--- config.mk ---
export PLATFORM = ihp-sg13g2
export DESIGN_NAME = sm_mult_seq
export DESIGN_NICKNAME = d
export VERILOG_FILES = /design/src/rtl/sm_mult_seq.sv
export SDC_FILE = /design/constraint.sdc
export NUM_CORES = 1
export LEC_CHECK = 0
export ABC_CLOCK_PERIOD_IN_PS = 1900
export BUFFER_PORTS_ARGS = -buffer_cell sg13g2_buf_2
export CAP_MARGIN = 20
export CORE_UTILIZATION = 30
export DETAILED_ROUTE_END_ITERATION = 7
export PLACE_DENSITY = 0.56
export SLEW_MARGIN = 20
export SYNTH_ARGS = -nofsm -noshare
export SYNTH_HDL_FRONTEND = slang
export SYNTH_SLANG_ARGS = --single-unit
--- constraint.sdc ---
create_clock -name clk -period 1.9 [get_ports clk]
set_input_delay 0.19 -clock clk [delete_from_list [all_inputs] [get_ports clk]]
set_output_delay 0.19 -clock clk [all_outputs]
set_load 0.005 [all_outputs]
--- src/rtl/sm_mult_seq.sv ---
// sm_mult_seq: sequential shift-add sign-magnitude multiplier.
// Operands and result use a valid/ready handshake, and one magnitude bit is processed per clock.
// Optional macro SM_MULT_NEG_ZERO_FIX_EN: when defined, a zero product always gets sign 0 (+0).
module sm_mult_seq #(
    parameter int unsigned W = 8
) (
    input  logic                 clk,
    input  logic                 rst,
    input  logic                 in_valid,
    output logic                 in_ready,
    input  logic [W-1:0]         in1,
    input  logic [W-1:0]         in2,
    output logic                 out_valid,
    input  logic                 out_ready,
    output logic [2*(W-1):0]     out,
    output logic                 busy
);

    localparam int unsigned M  = W - 1;
    localparam int unsigned PW = 2 * M;
    localparam int unsigned OW = PW + 1;
    localparam int unsigned CW = (M > 1) ? $clog2(M) : 1;

    typedef enum logic [1:0] {
        S_IDLE = 2'd0,
        S_CALC = 2'd1,
        S_DONE = 2'd2
    } state_t;

    state_t          r_state;
    state_t          w_state_next;
    logic            w_accept;
    logic            w_last;
    logic            w_sign_in;
    logic [M-1:0]    r_mag_a;
    logic [M-1:0]    r_mag_b;
    logic            r_sign;
    logic [PW-1:0]   r_acc;
    logic [CW-1:0]   r_cnt;
    logic [OW-1:0]   r_out;
    logic [PW-1:0]   w_addend;
    logic [PW-1:0]   w_acc_sum;

    // Product sign; optionally suppress -0 when either magnitude is zero
`ifdef SM_MULT_NEG_ZERO_FIX_EN
    assign w_sign_in = (in1[W-1] ^ in2[W-1]) &
                       (in1[M-1:0] != '0) & (in2[M-1:0] != '0);
`else
    assign w_sign_in = in1[W-1] ^ in2[W-1];
`endif

    // Partial product for the current multiplier bit, added to the running sum
    assign w_addend  = r_mag_b[0] ? (PW'(r_mag_a) << r_cnt) : '0;
    assign w_acc_sum = r_acc + w_addend;

    // Handshake flags are pure state decodes
    assign in_ready  = (r_state == S_IDLE);
    assign out_valid = (r_state == S_DONE);
    assign busy      = (r_state != S_IDLE);
    assign out       = r_out;

    // State register
    always_ff @(posedge clk or posedge rst) begin
        if (rst) begin
            r_state <= S_IDLE;
        end else begin
            r_state <= w_state_next;
        end
    end

    // Next-state logic and datapath strobes
    always_comb begin
        w_state_next = r_state;
        w_accept     = 1'b0;
        w_last       = 1'b0;
        case (r_state)
            S_IDLE: begin
                if (in_valid) begin
                    w_accept     = 1'b1;
                    w_state_next = S_CALC;
                end
            end
            S_CALC: begin
                if (r_cnt == CW'(M - 1)) begin
                    w_last       = 1'b1;
                    w_state_next = S_DONE;
                end
            end
            S_DONE: begin
                if (out_ready) begin
                    w_state_next = S_IDLE;
                end
            end
            default: begin
                w_state_next = S_IDLE;
            end
        endcase
    end

    // Operand latch, shift-add iteration and result capture
    always_ff @(posedge clk or posedge rst) begin
        if (rst) begin
            r_mag_a <= '0;
            r_mag_b <= '0;
            r_sign  <= 1'b0;
            r_acc   <= '0;
            r_cnt   <= '0;
            r_out   <= '0;
        end else if (w_accept) begin
            r_mag_a <= in1[M-1:0];
            r_mag_b <= in2[M-1:0];
            r_sign  <= w_sign_in;
            r_acc   <= '0;
            r_cnt   <= '0;
        end else if (r_state == S_CALC) begin
            r_acc   <= w_acc_sum;
            r_mag_b <= r_mag_b >> 1;
            r_cnt   <= r_cnt + CW'(1);
            if (w_last) begin
                r_out <= {r_sign, w_acc_sum};
            end
        end
    end

endmodule

==> metrics.cfg, run 1 <==
[run_status]
status=finished with violations
violations=setup timing

[synthesis]
synth_nets=373
syn_avg_cell_area_sq_um=16.08
synth_area_leaders=dfrbpq_1, mux2_1, o21ai_1
netlist_area_sq_mm=0.005675
synth_flop_cell=dfrbpq_1
synth_seq_cells=49
synthCells=353
synthDominantCellAreaShare=0.4230
ys.warnings.count=1
ys_types=35
synth_top_cell_by_area=dfrbpq_1
ys_seq_area_frac=0.4230

[critical_path]
cpMaxStageDelayCell=or4_1
crit_chain=mux2_1 -> mux2_2 -> buf_1 -> a22oi_1 -> nand4_1 -> nand4_1 -> a221oi_1 -> or4_1 -> and4_1 -> nand3b_1 -> nand3_1 -> nand4_1
cp-startpoint=r_cnt[0]
endpoint=out[13]
cp.arrival_ps=2140
rr_endpoint=out[13]
cp-start-kind=flop
cp_max_fo=4
cpPeakStageDelay_ps=250
required_ps=2010
rrSetupSlack_ps=-140
worst-path-buf-inv=1
rr_startpoint=r_cnt[0]
cp_top_family=simple AND/OR/NAND/NOR gates
r2r_cells=12
endpoint_kind=flop
cp_common_cell=nand4_1
crit_cells=12
path_class=flop to flop

[detailed_routing]
first_iter_violations=204
via_per_inst=5.969
route.metal3.wl_um=5099
ant_nets=0
route.metal4.wl_um=229
drc=0
routed_wl_um=10970
wl_metal2_um=5640
wl_per_cell_um=22.85
first_pass_iters=4
vias=2865

[clocking]
cts_hold_buf=0
clockBufferDepth=2
clkTransAtPathRegs_ps=50
htree_levels=3
cts_made_buffers=9
cts_root_buf=buf_4
insertion_delay_ps=240
cts_tree=built
cts.sinks=49

[global_routing]
grt_first_pass_wirelength_um=17770
grt_usage=0.05142
antenna_found_initial=0
gr-total-overflow=0
grt_pass1_vias=2933
grt_start_max_net_pins=9

[floorplan]
io_pins=38
rows=36
die_h_um=172.5
start_util=0.3038
taps=0
die_w_um=172.5
coreArea_sq_mm=0.01868
dieArea_sq_mm=0.02977

[sta]
finalWorstSetupSlack_ps=-135.3
finalSetupViolCount=12
timing.final.crit_share=1.071
hold_viol_final=0
slew_headroom=0.8732
worst_pin_slew_ps=317.9
finalMaxSlewViolations=0
drv_fanout=0
fmax_mhz=491.3
fin_crit_ps=2035
skew_ps=11.34
grt_setup_unrepaired=yes

[finish]
postLayoutCoreUtil=0.3628
final_common_cell=buf_1
antennaDiodeCount=0
stdcell_count=480
fillers=1229
drive_gt1_frac=0.1625
finalNetCount=495
mostFrequentLayoutCells=buf_1, buf_2, dfrbpq_1
area_growth_pct=19.41

[place]
place_inst=447
dp_hpwl_um=8533
port-buffer-count=37
gp_congestion=0.4803

[power]
irDropWorstVdd_mv=7.078
power.leakage_nw=771.9
power_density_mw_per_mm2=753.2

[min_path]
min_path_type=input pin to flop

[flow_run]
maxCapViolations=0

==> per-stage QoR <==
stage          setup TNS, ps  setup WS [ps]  hold slack (ps)  total power, mW  instance area [sq um]
3_5_place_dp          -573.9         -91.97            282.9            4.522                   6407
5_1_grt                -3223         -289.8            112.1            5.480                   6777
4_1_cts               -470.9         -64.51            110.5            5.078                   6704
3_3_place_gp          -183.7         -59.26            277.7            4.475                   6407
2_1_floorplan              0          12.94            262.4            3.807                   5675
6_report              -883.2         -135.3            130.5            5.104                   6777
==> cells by family (layout without fill, tap and decap cells) <==
family / after synthesis / in the layout / share of synthesized area
DFF: 49 / 49 / 0.4230
xor gates and xnor gates: 26 / 26 / 0.06650
buffers and inverters: 31 / 158 / 0.04380
AOI/OAI and AO/OA: 79 / 79 / 0.1425
muxes: 26 / 26 / 0.09751
and+or+nand+nor: 142 / 142 / 0.2267
==> state kept, by name (all words and copies together), names as in the netlist <==
register  count
r_state       2
r_sign        1
r_cnt         3
r_acc        14
out          15
r_mag_a       7
r_mag_b       7
==> routing by layer <==
metal   up-vias  GRT usage  part of all wire
Metal5        -          0                 0
Metal4        0          0             0.021
Metal3       48    0.08522              0.46
Metal2     1285     0.1243              0.51
Metal1     1532          -                 -
==> worst register-to-register path, stage by stage, from the launching register on <==
cell and delay (ps):
dfrbpq_2 220, mux2_1 180, mux2_2 160, buf_1 80, a22oi_1 110, nand4_1 170
nand4_1 110, a221oi_1 80, or4_1 250, and4_1 120, nand3b_1 190, nand3_1 100
nand4_1 130
==> timing repair <==
action,CTS,global route
setup buffers,11,11
endpoints found under the setup margin,11,18
gates resized for setup,10,9
pin swaps,18,16
gates cloned,0,0
==> cell usage after synthesis (4+ instances only) <==
cell and n:
nor2_1 26, and2_1 12, a21o_1 11, a221oi_1 5
nor2b_1 9, nand2_1 30, a21oi_1 15, buf_1 13
inv_1 14, nand2b_1 7, dfrbpq_1 49, mux4_1 4
nor3_1 6, mux2_1 21, a22oi_1 11, o21ai_1 36
nand4_1 7, xor2_1 8, or2_1 7, nand3_1 18
xnor2_1 18, nand3b_1 5
==> cell type report <==
type / count / area [sq um] / area share
clock buffers: 9 / 130.6 / 0.01928
clock inverters: 7 / 38.10 / 0.005622
inverters: 14 / 76.20 / 0.01124
multi-input cells: 273 / 3063 / 0.4519
flip-flops and latches: 49 / 2406 / 0.3550
repair buffers: 128 / 1063 / 0.1569
==> worst min path at each step <==
stage               cells past startpoint       from  slack [ps]          to
floorplan                               2     r_sign         260      r_sign
CTS                                     3  out_ready         110  r_state[1]
detailed placement                      2    out[10]         280     out[10]
finish                                  3     in2[6]         130  r_mag_b[6]
global route                            3     in2[6]         110  r_mag_b[6]
global placement                        2    out[10]         280     out[10]
==> power breakdown <==
group	internal (mW)	switching, mW
registers	2.02	0.246
clock network	0.186	0.248
logic	1.24	1.17
total	3.44	1.66
No activity file was read; power rests on OpenSTA's default activity.
==> run 2: changes to the inputs <==
--- a/config.mk
+++ b/config.mk
@@ -10,7 +10,9 @@
 export CAP_MARGIN = 20
 export CORE_UTILIZATION = 30
 export DETAILED_ROUTE_END_ITERATION = 7
+export GPL_TIMING_DRIVEN = 0
 export PLACE_DENSITY = 0.56
+export SETUP_SLACK_MARGIN = 0.3
 export SLEW_MARGIN = 20
 export SYNTH_ARGS = -nofsm -noshare
 export SYNTH_HDL_FRONTEND = slang
==> metrics.cfg, run 2 (same netlist as run 1, synthesis figures left out) <==
[power]
power.leakage_nw=780.1  ; +1.1%
irDropWorstVdd_mv=5.496  ; -22%
power_density_mw_per_mm2=764.0  ; +1.4%

[sta]
fmax_mhz=452.9  ; -7.8%
grt_setup_unrepaired=yes
skew_ps=12.76  ; +1.425 ps
finalSetupViolCount=20  ; +8
whs_ps=118.8  ; -11.73 ps
hold_viol_final=0  ; unchanged
finalMaxSlewViolations=0  ; unchanged
drv_fanout=0  ; unchanged
slew_headroom=0.8708  ; -0.002403
timing.final.crit_share=1.162  ; +0.09087
fin_crit_ps=2208  ; +172.6 ps
worst_pin_slew_ps=324.0  ; +6.027 ps
finalWorstSetupSlack_ps=-308.0  ; -172.6 ps

[clocking]
cts_root_buf=buf_4
cts_tree=built
insertion_delay_ps=250  ; about the same
cts_made_buffers=9  ; unchanged
htree_levels=3  ; unchanged
clkTransAtPathRegs_ps=50  ; about the same
cts_hold_buf=0  ; unchanged
cts.sinks=49  ; unchanged
clockBufferDepth=2  ; unchanged

[detailed_routing]
drc=0  ; unchanged
via_per_inst=6.234  ; +4.4%
ant_nets=0  ; unchanged
first_iter_violations=161  ; -21%
wl_per_cell_um=26.79  ; +17%
first_pass_iters=4  ; unchanged
routed_wl_um=12480  ; +14%
vias=2905  ; +1.4%

[global_routing]
grt_pass1_vias=3026  ; +3.2%
gr-total-overflow=0  ; unchanged
antenna_found_initial=0  ; unchanged
grt_usage=0.05864  ; +0.007220
grt_start_max_net_pins=9  ; unchanged
grt_first_pass_wirelength_um=19530  ; +9.9%

[finish]
antennaDiodeCount=0  ; unchanged
mostFrequentLayoutCells=buf_1, buf_2, dfrbpq_1
final_common_cell=buf_1
seq_area_sq_mm=0.002402  ; -0.15%
multi_input_area_sq_mm=0.003050  ; -0.41%
fillers=1208  ; -1.7%
postLayoutCoreUtil=0.3617  ; -0.001068
drive_gt1_frac=0.1717  ; +0.009174
finalNetCount=481  ; -2.8%
area_growth_pct=19.05
largest_reg_flops=15  ; unchanged
stdcell_count=466  ; -2.9%

[place]
port-buffer-count=37  ; unchanged
gp_congestion=0.4794  ; -0.19%
place_ws_ps=-470.4  ; -378.4 ps
dp_hpwl_um=9289  ; +8.9%
place_inst=415  ; -7.2%

[floorplan]
dieArea_sq_mm=0.02977  ; unchanged
die_h_um=172.5  ; unchanged
io_pins=38  ; unchanged
die_w_um=172.5  ; unchanged
start_util=0.3038  ; unchanged
rows=36  ; unchanged
taps=0  ; unchanged
coreArea_sq_mm=0.01868  ; unchanged

[min_path]
min_path_type=input pin to flop

[critical_path]
required_ps=2010  ; about the same
cp_max_fo=7  ; +3
path_class=flop to flop
cp.arrival_ps=2320  ; +180 ps
cp-start-kind=flop
endpoint_kind=flop

[run_status]
violations=setup timing
status=finished with violations

[flow_run]
maxCapViolations=0  ; unchanged

run 2: changes by cell type in the layout (fill, tap and decap cells not counted), moves of 2 or more:
| cell | before | now |
|---|---|---|
| buf_2 | 48 | 51 |
| dfrbpq_2 | 3 | 1 |
| dfrbpq_1 | 46 | 48 |
| buf_16 | 0 | 2 |
| nor2b_2 | 4 | 2 |
| nor2b_1 | 7 | 9 |
| buf_1 | 76 | 56 |
run 2: path summary, 6_finish.rpt:
path,slack (ps),endpoint,cells after the start,start
max in group asynchronous,1160,r_state[1],4,rst
worst max-delay path,-310,r_acc[4],21,r_cnt[0]
worst max register to register,-310,r_acc[4],21,r_cnt[0]
worst min-delay path,120,r_mag_b[6],3,in2[6]
worst min register to register,290,out[10],2,out[10]
min in group asynchronous,400,r_acc[9],3,rst
run 2: timing repair:
action                                  CTS  global route
gates resized for setup                  17            11
pin swaps                                19            25
endpoints found under the setup margin   23            26
setup buffers                            32             3
run 2: metal layers:
layer	share of wire	wire length [um]	vias up	track usage
Metal5	0	0	-	0
Metal4	0.057	716	0	0.003837
Metal3	0.44	5523	89	0.09608
Metal2	0.50	6242	1312	0.1394
Metal1	-	-	1504	-
run 2: per-stage QoR:
step	power, mW	instance area (sq um)	TNS [ps]
CTS	5.135	6697	-2584
global route	5.540	6757	-6993
floorplan	3.815	5683	0
finish	5.162	6757	-3827
detailed placement	4.471	6200	-4942
global placement	4.364	6018	-2548
run 2: report_power, final:
group | internal, mW | switching [mW] | total (mW)
logic | 1.24 | 1.21 | 2.45
registers | 2.01 | 0.261 | 2.28
clock network | 0.186 | 0.252 | 0.438
total | 3.44 | 1.72 | 5.16
run 2: final cells by class:
class	instances	area share
Clock buffer	9	0.01933
Inverter	14	0.01128
Sequential cell	49	0.3555
Clock inverter	7	0.005639
Buffer	17	0.02578
Timing Repair Buffer	97	0.1310
Multi-Input combinational cell	273	0.4514
run 2: worst max-delay path, cell delays in order (launching register included):
cell	delay (ps)
dfrbpq_2	210
buf_16	80
buf_16	70
mux2_1	160
mux2_2	150
a22oi_1	130
buf_1	100
buf_1	60
buf_1	60
buf_1	70
buf_1	60
buf_1	70
buf_1	70
buf_1	70
buf_1	80
buf_2	80
buf_2	70
nand3_1	90
xnor2_1	180
o21ai_1	120
nand2_1	60
o21ai_1	40
==> run 3: changes to the inputs <==
--- a/config.mk
+++ b/config.mk
@@ -5,13 +5,13 @@
 export SDC_FILE = /design/constraint.sdc
 export NUM_CORES = 1
 export LEC_CHECK = 0
-export ABC_CLOCK_PERIOD_IN_PS = 1900
+export ABC_CLOCK_PERIOD_IN_PS = 2850
 export BUFFER_PORTS_ARGS = -buffer_cell sg13g2_buf_2
 export CAP_MARGIN = 20
-export CORE_UTILIZATION = 30
+export CORE_UTILIZATION = 64
 export DETAILED_ROUTE_END_ITERATION = 7
 export GPL_TIMING_DRIVEN = 0
-export PLACE_DENSITY = 0.56
+export PLACE_DENSITY = 0.95
 export SETUP_SLACK_MARGIN = 0.3
 export SLEW_MARGIN = 20
 export SYNTH_ARGS = -nofsm -noshare
==> constraint.sdc (replaced) <==
create_clock -name clk -period 2.85 [get_ports clk]
set_input_delay 0.285 -clock clk [delete_from_list [all_inputs] [get_ports clk]]
set_output_delay 0.285 -clock clk [all_outputs]
set_load 0.005 [all_outputs]
==> metrics.cfg, run 3 (same netlist as run 1, synthesis figures left out) <==
[global_routing]
gr-total-overflow=0  ; unchanged
grt_start_max_net_pins=9  ; unchanged
grt_first_pass_wirelength_um=17990  ; -7.9%
antenna_found_initial=0  ; unchanged
grt_usage=0.09714  ; +0.03850
grt_pass1_vias=2876  ; -5.0%

[floorplan]
start_util=0.6684  ; +0.3646
io_pins=38  ; unchanged
rows=24  ; -33%
coreArea_sq_mm=0.008491  ; -55%
die_h_um=129.2  ; -25%
dieArea_sq_mm=0.01668  ; -44%
taps=0  ; unchanged
die_w_um=129.2  ; -25%

[power]
power_density_mw_per_mm2=510.3  ; -33%
swShare=0.3351  ; +0.001534
irDropWorstVdd_mv=3.880  ; -29%
power.leakage_nw=169.0  ; -78%
clkPwrFrac=0.086  ; about the same
internal-power_mw=2.172  ; -37%
p_switching_mw=1.095  ; -36%
combPwrFrac=0.450  ; -0.024
seqPwrFrac=0.464  ; +0.023

[finish]
largest_reg_flops=15  ; unchanged
mostFrequentLayoutCells=dfrbpq_1, buf_2, buf_1
multi_input_area_sq_mm=0.003026  ; -0.77%
drive_gt1_frac=0.1382  ; -0.03342
area_growth_pct=12.79
final_common_cell=dfrbpq_1
antennaDiodeCount=0  ; unchanged
seq_area_sq_mm=0.002402  ; unchanged
finalNetCount=449  ; -6.7%
stdcell_count=434  ; -6.9%
fillers=377  ; -69%

[detailed_routing]
wl_metal2_um=5779  ; -7.4%
route.metal4.wl_um=631  ; -12%
route.metal3.wl_um=4755  ; -14%
ant_nets=0  ; unchanged
first_iter_violations=187  ; +16%
vias=2943  ; +1.3%
via_per_inst=6.781  ; +8.8%
wl_per_cell_um=25.86  ; -3.4%
drc=0  ; unchanged
first_pass_iters=4  ; unchanged
routed_wl_um=11220  ; -10%

[sta]
setup_tns_ps=0  ; +3827 ps
worst_pin_slew_ps=349.2  ; +25.24 ps
fmax_mhz=422.8  ; -6.6%
grt_setup_unrepaired=no
hold_viol_final=0  ; unchanged
finalSetupViolCount=0  ; -100%
fin_crit_ps=2365  ; +157.1 ps
timing.final.crit_share=0.8299  ; -0.3322
slew_headroom=0.8607  ; -0.01007
drv_fanout=0  ; unchanged
finalMaxSlewViolations=0  ; unchanged
skew_ps=6.896  ; -5.866 ps

[clocking]
cts_made_buffers=9  ; unchanged
cts_root_buf=buf_4
cts.sinks=49  ; unchanged
clockBufferDepth=2  ; unchanged
cts_tree=built
clkTransAtPathRegs_ps=50  ; about the same
htree_levels=3  ; unchanged
cts_hold_buf=0  ; unchanged
insertion_delay_ps=240  ; about the same

[critical_path]
cp.arrival_ps=2490  ; +170 ps
cp_top_family=simple AND/OR/NAND/NOR gates
cp-startpoint=r_cnt[0]
rr_startpoint=r_cnt[0]
cp-start-kind=flop
worst-path-buf-inv=6  ; -7
cp_common_cell=buf_4
required_ps=2970  ; +960 ps
endpoint_kind=flop
cpMaxStageDelayCell=dfrbpq_2
cpPeakStageDelay_ps=210  ; about the same
cp_max_fo=8  ; +1
path_class=flop to flop
crit_chain=buf_16 -> buf_4 -> buf_4 -> buf_2 -> and2_1 -> nand2_1 -> o21ai_1 -> and2_1 -> buf_1 -> buf_4 -> nand3_1 -> o21ai_1 -> or4_1 -> nor3_1 -> nor4_2 -> xor2_1 -> mux2_1

[place]
port-buffer-count=37  ; unchanged
dp_hpwl_um=8790  ; -5.4%
place_inst=414  ; -0.24%
gp_congestion=0.4888  ; +2.0%

[min_path]
min_path_type=input pin to flop
worstHoldStart=in2[6]

[flow_run]
maxCapViolations=0  ; unchanged

[run_status]
status=finished clean

## run 3: changes by cell type in the layout (fill, tap and decap cells not counted), moves of 2 or more
cell     before  now
buf_1        56   38
nand2_1      27   30
nor2_2        2    0
nand2_2       3    0
buf_8         3    0
buf_2        51   40
nor2_1       24   26
## run 3: power by group through the flow
stage,registers (mW),logic (mW),clock network (mW)
3_5_place_dp,1.52,1.43,0
5_1_grt,1.54,1.62,0.315
3_3_place_gp,1.51,1.31,0
4_1_cts,1.51,1.44,0.286
6_report,1.52,1.47,0.281
2_1_floorplan,1.48,1.06,0
## run 3: through the flow
stage | power (mW) | setup WS, ps | hold WS [ps] | cell area, sq um | util
5_1_grt | 3.474 | 317.4 | 201.7 | 6401 | 0.7538
2_1_floorplan | 2.538 | 924.1 | 262.4 | 5675 | -
6_report | 3.266 | 484.9 | 220.9 | 6401 | 0.7538
3_3_place_gp | 2.817 | 677.7 | 272.6 | 6011 | 0.7079
3_5_place_dp | 2.954 | 223.7 | 282.9 | 6185 | 0.7284
4_1_cts | 3.234 | 316.6 | 213.8 | 6356 | 0.7485
## run 3: worst reg2reg max path, stage by stage (launching register included)
cell	delay [ps]
dfrbpq_2	210
buf_16	70
buf_4	120
buf_4	110
buf_2	120
and2_1	120
nand2_1	80
o21ai_1	100
and2_1	100
buf_1	100
buf_4	140
nand3_1	130
o21ai_1	130
or4_1	170
nor3_1	70
nor4_2	210
xor2_1	150
mux2_1	100
## run 3: cell type report
| cell class | count | share of cell area |
|---|---|---|
| Clock buffer | 9 | 0.02041 |
| Inverter | 14 | 0.01190 |
| Timing Repair Buffer | 65 | 0.08673 |
| Buffer | 17 | 0.02693 |
| Multi-Input combinational cell | 273 | 0.4728 |
| Sequential cell | 49 | 0.3753 |
| Clock inverter | 7 | 0.005952 |
## run 3: timing repair
action,in CTS,in global routing
setup endpoints to repair,4,8
resized for setup,1,5
pin swaps,0,2
gates cloned,0,0
setup buffers,0,4
## run 3: worst paths after layout
check                                  end  slack, ps  depth (start not counted)
worst max-delay path               out[11]        480                         17
worst min-delay path            r_mag_b[6]        220                          3
worst max register to register     out[11]        480                         17
worst min register to register      r_sign        290                          2
max in group asynchronous           out[3]       1860                          5
min in group asynchronous        r_acc[11]        490                          3
## run 3: routing by layer
metal	part of all wire	GRT usage
Metal2	0.51	0.2540
Metal3	0.42	0.1465
Metal4	0.056	0.001149
Metal5	0.0051	0
